File: config.mk
export PLATFORM = asap7
export DESIGN_NAME = serial_nibble_loader
export DESIGN_NICKNAME = d
export VERILOG_FILES = /design/src/rtl/serial_nibble_loader_pkg.sv /design/src/rtl/serial_nibble_loader_bit_counter_2b.sv /design/src/rtl/serial_nibble_loader.sv
export SDC_FILE = /design/constraint.sdc
export NUM_CORES = 1
export LEC_CHECK = 0
export BUFFER_PORTS_ARGS = -buffer_cell BUFx2_ASAP7_75t_R
export CAP_MARGIN = 20
export CORE_ASPECT_RATIO = 1.25
export CORE_MARGIN = 1.5
export CORE_UTILIZATION = 40
export CORNER = BC
export DETAILED_ROUTE_END_ITERATION = 6
export GPL_TIMING_DRIVEN = 0
export PLACE_DENSITY = 0.63
export SYNTH_ARGS = -nofsm -noshare
export SYNTH_HDL_FRONTEND = slang
export SYNTH_SLANG_ARGS = --single-unit
File: constraint.sdc
# times in ps, capacitances in fF
create_clock -name clk -period 360 [get_ports clk]
set_input_delay 72 -clock clk [delete_from_list [all_inputs] [get_ports clk]]
set_output_delay 72 -clock clk [all_outputs]
set_load 2 [all_outputs]
File: src/rtl/serial_nibble_loader_pkg.sv
`default_nettype none
// ============================================================================
// Module      : serial_nibble_loader_pkg
// Description : Shared state encoding and nibble width for the serial loader.
// Revision    : 1.0 - initial release
// ============================================================================
package serial_nibble_loader_pkg;

    localparam int NIBBLE_W = 4;

    typedef enum logic [1:0] {
        IDLE   = 2'd0,
        SHIFT  = 2'd1,
        PARITY = 2'd2
    } state_t;

    // Even parity: the parity bit equals the XOR of the data bits.
    function automatic logic even_parity(input logic [NIBBLE_W-1:0] data);
        return ^data;
    endfunction

endpackage
`default_nettype wire

File: src/rtl/serial_nibble_loader_bit_counter_2b.sv
`default_nettype none
// ============================================================================
// Module      : bit_counter_2b
// Description : 2-bit bit counter with clear, restart, enable and terminal count.
// Revision    : 1.0 - initial release
// ============================================================================
module bit_counter_2b (
    input  logic clk,
    input  logic clr,
    input  logic restart,
    input  logic en,
    output logic tc
);

    logic [1:0] r_cnt;

    always_ff @(posedge clk) begin
        if (!clr) begin
            r_cnt <= 2'd0;
        end else if (restart) begin
            r_cnt <= 2'd0;
        end else if (en) begin
            r_cnt <= r_cnt + 2'd1;
        end
    end

    assign tc = (r_cnt == 2'd3);

endmodule
`default_nettype wire

File: src/rtl/serial_nibble_loader.sv
`default_nettype none
// ============================================================================
// Module      : serial_nibble_loader
// Description : Framed serial-to-parallel nibble loader with optional parity.
// Revision    : 1.0 - initial release
// ============================================================================
module serial_nibble_loader
    import serial_nibble_loader_pkg::*;
#(
    parameter bit MSB_FIRST = 1'b1,
    parameter bit PARITY_EN = 1'b0
) (
    input  logic                clk,
    input  logic                clr,
    input  logic                start,
    input  logic                bit_valid,
    input  logic                bit_in,
    output logic [NIBBLE_W-1:0] d_out,
    output logic                ce_out,
    output logic                err,
    output logic                busy
);

    state_t                r_state;
    state_t                w_state_nxt;
    logic [NIBBLE_W-1:0]   r_shift;
    logic [NIBBLE_W-1:0]   w_shift_nxt;
    logic [NIBBLE_W-1:0]   w_shifted;
    logic [NIBBLE_W-1:0]   r_d_out;
    logic [NIBBLE_W-1:0]   w_d_nxt;
    logic                  r_ce;
    logic                  w_ce_nxt;
    logic                  r_err;
    logic                  w_err_nxt;
    logic                  r_busy;
    logic                  w_cnt_en;
    logic                  w_tc;

    generate
        if (MSB_FIRST) begin : g_msb_first
            assign w_shifted = {r_shift[NIBBLE_W-2:0], bit_in};
        end else begin : g_lsb_first
            assign w_shifted = {bit_in, r_shift[NIBBLE_W-1:1]};
        end
    endgenerate

    // A start strobe always wins over a bit in the same cycle.
    assign w_cnt_en = (r_state == SHIFT) && bit_valid && !start;

    bit_counter_2b u_bit_counter (
        .clk     (clk),
        .clr     (clr),
        .restart (start),
        .en      (w_cnt_en),
        .tc      (w_tc)
    );

    always_comb begin
        w_state_nxt = r_state;
        w_shift_nxt = r_shift;
        w_d_nxt     = r_d_out;
        w_ce_nxt    = 1'b0;
        w_err_nxt   = 1'b0;
        case (r_state)
            IDLE: begin
                if (start) begin
                    w_state_nxt = SHIFT;
                    w_shift_nxt = '0;
                end
            end
            SHIFT: begin
                if (start) begin
                    w_shift_nxt = '0;
                end else if (bit_valid) begin
                    w_shift_nxt = w_shifted;
                    if (w_tc) begin
                        if (PARITY_EN) begin
                            w_state_nxt = PARITY;
                        end else begin
                            w_state_nxt = IDLE;
                            w_d_nxt     = w_shifted;
                            w_ce_nxt    = 1'b1;
                        end
                    end
                end
            end
            PARITY: begin
                if (start) begin
                    w_state_nxt = SHIFT;
                    w_shift_nxt = '0;
                end else if (bit_valid) begin
                    w_state_nxt = IDLE;
                    if (bit_in == even_parity(r_shift)) begin
                        w_d_nxt  = r_shift;
                        w_ce_nxt = 1'b1;
                    end else begin
                        w_err_nxt = 1'b1;
                    end
                end
            end
            default: begin
                w_state_nxt = IDLE;
            end
        endcase
    end

    always_ff @(posedge clk) begin
        if (!clr) begin
            r_state <= IDLE;
            r_shift <= '0;
            r_d_out <= '0;
            r_ce    <= 1'b0;
            r_err   <= 1'b0;
            r_busy  <= 1'b0;
        end else begin
            r_state <= w_state_nxt;
            r_shift <= w_shift_nxt;
            r_d_out <= w_d_nxt;
            r_ce    <= w_ce_nxt;
            r_err   <= w_err_nxt;
            r_busy  <= (w_state_nxt != IDLE);
        end
    end

    assign d_out  = r_d_out;
    assign ce_out = r_ce;
    assign err    = r_err;
    assign busy   = r_busy;

endmodule
`default_nettype wire
==> results.json, run 1 <==
{
  "setup_viol": 0,
  "drv_slew": 0,
  "final.setup_skew_ps": 1.72,
  "path_buf_inv": 2,
  "outcome": "finished clean",
  "finalHoldViolCount": 0,
  "dieHeight_um": 9.11,
  "grt_start_max_net_pins": 11,
  "cp_slowest_cell": "DFFHQNx1",
  "finalWorstSetupSlack_ps": 179,
  "n_antenna_cell": 0,
  "worstPathArrival_ps": 206,
  "synth.top_cell.area_share_pct": 36.6,
  "swShare_pct": 24.8,
  "cp_slowest_stage_delay_ps": 52,
  "synth.top_cells.by_count": "DFFHQNx1, INVx1, AND2x2, OA211x2, AO21x1",
  "path_max_fanout": 10,
  "h-tree-depth": 1,
  "grt_first_pass_wirelength_um": 322,
  "hold-worst-slack_ps": 47.9,
  "clock.fmax_mhz": 5510,
  "rrSetupSlack_ps": 179,
  "power_frac_seq_pct": 57.4,
  "clkTransAtPathRegs_ps": 19,
  "place_inst": 147,
  "yosys.area.top_type": "DFFHQNx1",
  "core_um2": 28.9,
  "power_frac_comb_pct": 11.4,
  "grt_usage_pct": 3.61,
  "timing.final.crit_period_ps": 181,
  "worst-setup-path-type": "flop to flop",
  "maxSlewHeadroom_pct": 85.8,
  "routedWlPerCell_um": 1.29,
  "routed_via_density": 5.28,
  "row_count": 22,
  "synth_most_common_cell": "DFFHQNx1",
  "clk_latency_ps": 32,
  "syn_nets": 98,
  "cts_tree": "built",
  "clkPwrFrac_pct": 31.2,
  "overflow": 0,
  "ys_seq_area_share_pct": 36.6,
  "nFillCells": 161,
  "p_total_mw": 0.112,
  "post_dp_cell_area_um2": 14.0,
  "drcViolationCount": 0,
  "min_path_type": "flop to flop",
  "drt_iter0_markers": 13,
  "synth_top_flop_cell": "DFFHQNx1",
  "finish.net_count": 113,
  "cts_buffer_depth": 2,
  "cts-root-buf": "BUFx2",
  "die_area_um2": 71.9,
  "cts_hold_buf": 0,
  "synth_area_um2": 12.0,
  "worst_pin_slew_ps": 45.4,
  "endpoint_kind": "flop",
  "async_flop_share_pct": 0,
  "worst_ep_required_time_ps": 385,
  "vias": 797,
  "route.m3.wl_um": 94,
  "io_pins": 12,
  "postSynthAreaPerCell_um2": 0.129,
  "gp_congestion": 0.472,
  "ant_nets": 0,
  "seq_area_um2": 4.37,
  "final_cells": 151,
  "multi_input_area_um2": 6.55,
  "start_util_pct": 41.4,
  "stdcell_area_um2": 14.3,
  "cts_buffers": 3,
  "first_pass_iters": 2,
  "critical-path-top-delay-family": "simple AND/OR/NAND/NOR gates",
  "area_growth_syn_to_layout_pct": 19.3,
  "m4WireLength_um": 10,
  "cts_resized": 0,
  "p_per_area_nw_per_um2": 7840,
  "grt_pass1_vias": 788,
  "ys_warn_count": 1,
  "leakage_nw": 9.22,
  "setup_tns_ps": 0,
  "synth_seq_cells": 15,
  "fin_util_pct": 49.4,
  "port-buffer-count": 10,
  "wl_um": 195,
  "yosys-top-cells-area": "DFFHQNx1, OA211x2, AND2x2, INVx1, AO21x1",
  "p_int_mw": 0.0840,
  "ir_worst_vdd_uv": 3100,
  "m2_length_um": 83,
  "netSwitchingPower_mw": 0.0278,
  "dieWidth_um": 7.89,
  "cp_cell_sequence": "INVx1, BUFx3, NAND2x2, OR3x2, OAI21x1, AND3x1",
  "cts_setup_buffers": 0,
  "postSynthCellCount": 93,
  "yosysUniqueCellTypes": 26,
  "dpl.hpwl_um": 157,
  "rsz0062_at_grt": "no",
  "startpoint_type": "flop",
  "pre_cts_ws_ps": 143,
  "drive_gt1_share_pct": 50.5,
  "period_share_pct": 50.4,
  "cts_num_sinks": 15,
  "max-cap-violations": 0,
  "routed.top_layer": "M5"
}
[placed cells by master (no fill, tap or decap), drive strengths merged]
cell	count
OR4	1
AND4	1
BUF	18
OR3	2
DFFHQN	15
NOR2	2
NAND2	4
XNOR2	4
XOR2	1
OR5	4
OA211	9
OAI21	4
AO21	10
AND2	9
OR2	1
AND5	2
AND3	3
OA21	3
INV	14
[worst paths after layout]
check             cells past startpoint                   start                      to
setup reg to reg                      6              r_state[1]                  ce_out
hold / removal                        2  u_bit_counter.r_cnt[0]  u_bit_counter.r_cnt[0]
setup / recovery                      6              r_state[1]                  ce_out
hold reg to reg                       2  u_bit_counter.r_cnt[0]  u_bit_counter.r_cnt[0]
[sequential cells by signal (all words and copies together), names as in the netlist]
signal / cells
d_out: 4
r_shift: 4
r_state: 2
u_bit_counter.r_cnt: 2
busy: 1
ce_out: 1
err: 1
[area by class of cell]
cell class | count | area share (%)
multi-input cells | 60 | 45.9
flip-flops and latches | 15 | 30.7
well taps | 44 | 9.00
repair buffers | 10 | 5.11
inverters | 14 | 4.60
plain buffers | 4 | 2.66
clock buffers | 4 | 2.04
[cells by family (layout without fill, tap and decap cells)]
group	after synthesis	in the layout	synth area share, %
simple gates	29	29	24.9
xor+xnor	5	5	6.83
flops	15	15	36.6
compound gates	26	26	23.0
buf+inv	18	32	8.66
[worst min-delay path, stage by stage, from the launching register on]
cell and delay [ps]:
DFFHQNx1 42, NAND2x1 7, AND3x1 12
[routing by layer]
| layer | global-route usage, % | vias to the layer above |
|---|---|---|
| M4 | 1.30 | 6 |
| M5 | 1.93 | 0 |
| M2 | 6.78 | 417 |
| M1 | - | 349 |
| M3 | 7.56 | 25 |
| M7 | 0 | - |
| M6 | 0 | 0 |
[power groups by stage]
stage          logic, mW  clock network [mW]  registers, mW
3_5_place_dp      0.0128                   0         0.0665
3_3_place_gp      0.0127                   0         0.0665
5_1_grt           0.0133              0.0371         0.0641
2_1_floorplan    0.00999                   0         0.0664
4_1_cts           0.0128              0.0357         0.0641
6_report          0.0127              0.0349         0.0641
No activity file was read; power rests on OpenSTA's default activity.
==> run 2: changes to the inputs <==
--- a/config.mk
+++ b/config.mk
@@ -5,6 +5,7 @@
 export SDC_FILE = /design/constraint.sdc
 export NUM_CORES = 1
 export LEC_CHECK = 0
+export ABC_AREA = 1
 export BUFFER_PORTS_ARGS = -buffer_cell BUFx2_ASAP7_75t_R
 export CAP_MARGIN = 20
 export CORE_ASPECT_RATIO = 1.25
==> constraint.sdc (replaced) <==
# times in ps, capacitances in fF
create_clock -name clk -period 185 [get_ports clk]
set_input_delay 37 -clock clk [delete_from_list [all_inputs] [get_ports clk]]
set_output_delay 37 -clock clk [all_outputs]
set_load 2 [all_outputs]
==> run 2 against run 1 <==
Register-to-register slack lost 170 ps. Synthesized cell count grew 11%. Sequential share of layout area shrank 0.61 points. Critical endpoint is now d_out[2].
==> results.json, run 2 <==
{
  "ys_warn_count": 1,
  "die_area_um2": 73.0,
  "m4_usage_pct": 1.18,
  "synth.top_cells.by_count": "INVx1, DFFHQNx1, AO21x1",
  "cp_slowest_stage_delay_ps": 57,
  "overflow": 0,
  "routed_via_density": 4.82,
  "cp_slowest_cell": "DFFHQNx1",
  "row_count": 22,
  "clock.fmax_mhz": 5710,
  "setup_viol": 0,
  "grt-busiest-layer": "M2",
  "ys_seq_area_share_pct": 35.7,
  "h-tree-depth": 1,
  "pre_cts_ws_ps": 11.7,
  "finalWorstSetupSlack_ps": 9.86,
  "core_um2": 29.2,
  "maxSlewHeadroom_pct": 85.8,
  "m3_usage_pct": 6.13,
  "r2r_cells": 6,
  "postSynthCellCount": 103,
  "worstPathArrival_ps": 196,
  "regToRegEndpoint": "d_out[2]",
  "synth_seq_cells": 15,
  "grt_start_max_net_pins": 10,
  "finalHoldViolCount": 0,
  "vias": 776,
  "drcViolationCount": 0,
  "drive_gt1_share_pct": 24.8,
  "clkTransAtPathRegs_ps": 20,
  "n_antenna_cell": 0,
  "hp-start": "clr",
  "min_path_type": "input port to flop",
  "postSynthAreaPerCell_um2": 0.119,
  "rsz0062_at_grt": "no",
  "routedWlPerCell_um": 1.07,
  "p_per_area_nw_per_um2": 17800,
  "fin_util_pct": 49.9,
  "grt_first_pass_wirelength_um": 299,
  "grt_usage_pct": 3.17,
  "ir_worst_vdd_uv": 6360,
  "leakage_nw": 8.70,
  "hold_end": "r_shift[2]",
  "multi_input_area_um2": 6.63,
  "finish.net_count": 123,
  "cts_tree": "built",
  "synth.top_cell.area_share_pct": 35.7,
  "cts_buffers": 3,
  "final_common_cell": "INVx1",
  "p_total_mw": 0.258,
  "drt_iter0_markers": 5,
  "cts_resized": 0,
  "worst_path_most_repeated_cell": "AOI21x1",
  "cts-root-buf": "BUFx2",
  "path_buf_inv": 0,
  "yosys.area.top_type": "DFFHQNx1",
  "grt_pass1_vias": 745,
  "start_util_pct": 42.0,
  "final.setup_skew_ps": 2.48,
  "cts_num_sinks": 15,
  "port-buffer-count": 10,
  "ant_nets": 0,
  "synth_most_common_cell": "INVx1",
  "drv_slew": 0,
  "async_flop_share_pct": 0,
  "worst-setup-path-type": "flop to flop",
  "rrSetupSlack_ps": 10,
  "dpl.hpwl_um": 150,
  "endpoint_kind": "flop",
  "yosys-top-cells-area": "DFFHQNx1, AO21x1, INVx1, NAND3x1, NOR2x1",
  "cts_buffer_depth": 2,
  "dieWidth_um": 7.95,
  "setup_tns_ps": 0,
  "gp_congestion": 0.458,
  "io_pins": 12,
  "startpoint_type": "flop",
  "outcome": "finished clean",
  "period_share_pct": 94.7,
  "synth_top_flop_cell": "DFFHQNx1",
  "seq_area_um2": 4.37,
  "hold_path_depth": 2,
  "nFillCells": 173,
  "max-cap-violations": 0,
  "critical-path-top-delay-family": "flip-flops",
  "wl_um": 173,
  "dieHeight_um": 9.19,
  "synth_area_um2": 12.2,
  "worst_ep_required_time_ps": 206,
  "cts_setup_buffers": 0,
  "path_max_fanout": 5,
  "timing.final.crit_period_ps": 175,
  "cts_hold_buf": 0,
  "area_growth_syn_to_layout_pct": 18.8,
  "syn_nets": 108,
  "r2r_start": "r_shift[1]",
  "worst_pin_slew_ps": 45.4,
  "yosysUniqueCellTypes": 20,
  "cp_cell_sequence": "XNOR2x2, NAND2x1, AOI21x1, OAI21x1, NAND3x1, AOI21x1",
  "gr-usage-m2_pct": 6.56,
  "first_pass_iters": 2,
  "clk_latency_ps": 31,
  "final_cell_mix": "INVx1, DFFHQNx1, BUFx2"
}
-- run 2: cell count changes after synthesis, sizes merged, moves of 5 or more --
| cell | change |
|---|---|
| AND3 | +5 |
| AOI21 | +6 |
| OA211 | -8 |
| AND2 | -5 |
| NOR2 | +7 |
| NAND3 | +5 |
| INV | +9 |
-- run 2: worst max path at each step --
stage / cells after the start / endpoint / slack [ps] / from
2_1_floorplan: 6 / ce_out / 20 / r_shift[1]
5_1_grt: 6 / d_out[1] / 2 / r_shift[1]
3_5_place_dp: 6 / d_out[2] / 12 / r_shift[1]
3_3_place_gp: 6 / d_out[2] / 14 / r_shift[1]
6_report: 6 / d_out[2] / 10 / r_shift[1]
4_1_cts: 6 / d_out[2] / 9 / r_shift[1]
-- run 2: metrics by stage --
stage                     std cells  instance area (um^2)  hold WS [ps]
after floorplan                 103                  12.2          46.6
after global placement          157                  14.3          50.5
after detailed placement        157                  14.3          51.0
after CTS                       161                  14.6          20.0
after global routing            161                  14.6          20.1
final                           161                  14.6          20.0
-- run 2: report_power, final --
part | switching, mW | internal [mW] | leakage [nW]
registers | 0.00547 | 0.128 | 2.45
clock network | 0.0388 | 0.0289 | 0.174
logic | 0.0309 | 0.0269 | 6.07
-- run 2: per-layer routing --
metal | part of all wire, % | wire, um
M4 | 6.9 | 12
M7 | 0 | 0
M3 | 50 | 87
M5 | 4.0 | 7
M6 | 0 | 0
M2 | 38 | 65
-- run 2: area by class of cell --
cell class,count,area share (%)
Clock buffer,4,2.00
Buffer,2,1.20
Multi-Input combinational cell,63,45.6
Tap cell,44,8.82
Sequential cell,15,30.1
Timing Repair Buffer,10,5.01
Inverter,23,7.31
-- run 2: cell families (layout without fill, tap and decap cells) --
family / after synthesis / after routing / synth area share (%)
and+or+nand+nor: 34 / 34 / 27.9
buffers and inverters: 25 / 39 / 10.1
xor gates and xnor gates: 4 / 4 / 5.36
DFF: 15 / 15 / 35.7
AOI/OAI and AO/OA: 25 / 25 / 21.0
==> run 3: changes to the inputs <==
--- a/config.mk
+++ b/config.mk
@@ -14,7 +14,6 @@
 export CORNER = BC
 export DETAILED_ROUTE_END_ITERATION = 6
 export GPL_TIMING_DRIVEN = 0
-export PLACE_DENSITY = 0.63
 export SYNTH_ARGS = -nofsm -noshare
 export SYNTH_HDL_FRONTEND = slang
 export SYNTH_SLANG_ARGS = --single-unit
==> run 3 against run 2 <==
Clock skew fell by 0.62 ps. Global-route usage rose by 0.060 points. Die area stayed put. Via count grew 1.8%. Count of clock-buffer cells in the layout stayed put. Register-to-register slack is essentially flat. Critical path type unchanged. Largest cell class unchanged.
==> results.json, run 3 (synthesis results as in run 2) <==
{
  "start_util_pct": 42.0,
  "gp_congestion": 0.458,
  "worstPathArrival_ps": 195,
  "m2_length_um": 68,
  "dieWidth_um": 7.95,
  "rsz0062_at_grt": "no",
  "worst_pin_slew_ps": 44.6,
  "dpl.hpwl_um": 149,
  "clkTransAtPathRegs_ps": 19,
  "cts_hold_buf": 0,
  "timing.final.crit_period_ps": 174,
  "grt_pass1_vias": 774,
  "regToRegEndpoint": "d_out[3]",
  "cts_buffer_depth": 2,
  "ant_nets": 0,
  "cp_slowest_cell": "DFFHQNx1",
  "finish.net_count": 123,
  "row_count": 22,
  "routed_via_density": 4.91,
  "cts_setup_buffers": 0,
  "clk_latency_ps": 31,
  "drcViolationCount": 0,
  "maxSlewHeadroom_pct": 86.1,
  "port-buffer-count": 10,
  "final_common_cell": "INVx1",
  "drv_slew": 0,
  "wl_um": 175,
  "max-cap-violations": 0,
  "worst_path_most_repeated_cell": "AOI21x1",
  "period_share_pct": 94.3,
  "setup_tns_ps": 0,
  "leakage_nw": 8.70,
  "hold_end": "r_shift[3]",
  "hold_path_depth": 2,
  "drive_gt1_share_pct": 24.8,
  "clock.fmax_mhz": 5740,
  "m4WireLength_um": 10,
  "vias": 790,
  "r2r_start": "r_shift[1]",
  "cts_num_sinks": 15,
  "finalHoldViolCount": 0,
  "area_growth_syn_to_layout_pct": 18.8,
  "rrSetupSlack_ps": 11,
  "startpoint_type": "flop",
  "cts_buffers": 3,
  "min_path_type": "input port to flop",
  "cts-root-buf": "BUFx2",
  "endpoint_kind": "flop",
  "grt_usage_pct": 3.23,
  "h-tree-depth": 1,
  "drt_iter0_markers": 17,
  "io_pins": 12,
  "worst_ep_required_time_ps": 206,
  "cts_resized": 0,
  "cts_tree": "built",
  "grt_first_pass_wirelength_um": 312,
  "overflow": 0,
  "p_per_area_nw_per_um2": 17700,
  "first_pass_iters": 2,
  "outcome": "finished clean",
  "route.m3.wl_um": 90,
  "worst-setup-path-type": "flop to flop",
  "die_area_um2": 73.0,
  "routedWlPerCell_um": 1.09,
  "routed.top_layer": "M5",
  "setup_viol": 0,
  "grt_start_max_net_pins": 10,
  "fin_util_pct": 49.9,
  "final_cell_mix": "INVx1, DFFHQNx1, BUFx2",
  "nFillCells": 186,
  "cp_cell_sequence": "XNOR2x2, NAND2x1, AOI21x1, OAI21x1, NAND3x1, AOI21x1",
  "hp-start": "clr",
  "n_antenna_cell": 0,
  "r2r_cells": 6,
  "final.setup_skew_ps": 1.85,
  "path_max_fanout": 5,
  "cp_slowest_stage_delay_ps": 56,
  "ir_worst_vdd_uv": 7430,
  "core_um2": 29.2,
  "dieHeight_um": 9.19
}
run 3: cell counts in the layout (fill, tap and decap cells not counted):
Identical to the previous run, type by type.
run 3: power by group:
group	internal (mW)	switching, mW	total (mW)
Sequential	0.128	0.00542	0.133
Combinational	0.0269	0.0309	0.0578
Clock	0.0288	0.0385	0.0673
run 3: final cells by class:
cell class	count	area (um^2)	area share [%]
plain buffers	2	0.175	1.20
clock buffers	4	0.292	2.00
inverters	23	1.06	7.31
multi-input cells	63	6.63	45.6
flip-flops and latches	15	4.37	30.1
well taps	44	1.28	8.82
repair buffers	10	0.729	5.01
run 3: per-stage QoR:
step / hold WS [ps] / total power, mW / setup slack [ps] / std cells / instance area, um^2
2_1_floorplan: 46.6 / 0.189 / 20.0 / 103 / 12.2
3_3_place_gp: 50.5 / 0.195 / 13.2 / 157 / 14.3
3_5_place_dp: 50.7 / 0.196 / 12.8 / 157 / 14.3
4_1_cts: 20.4 / 0.260 / 10.4 / 161 / 14.6
5_1_grt: 20.8 / 0.266 / 2.35 / 161 / 14.6
6_report: 21.2 / 0.258 / 10.6 / 161 / 14.6
run 3: critical path: cells and delay by family, from the launching register on:
family                    cells  cell delay (ps)
AOI/OAI and AO/OA             3               50
xor gates and xnor gates      1               31
DFF                           1               56
and+or+nand+nor               2               24
run 3: worst max path at each step:
stage          endpoint        from  cells after the start
6_report       d_out[3]  r_shift[1]                      6
5_1_grt        d_out[3]  r_shift[1]                      6
4_1_cts        d_out[3]  r_shift[1]                      6
3_5_place_dp     ce_out  r_shift[1]                      6
3_3_place_gp   d_out[1]  r_shift[1]                      6
2_1_floorplan    ce_out  r_shift[1]                      6
run 3: metal layers:
layer / up-vias / track usage, %
M2: 410 / 6.57
M4: 7 / 1.07
M1: 351 / -
M7: - / 0
M5: 0 / 1.38
M6: 0 / 0
M3: 22 / 6.59
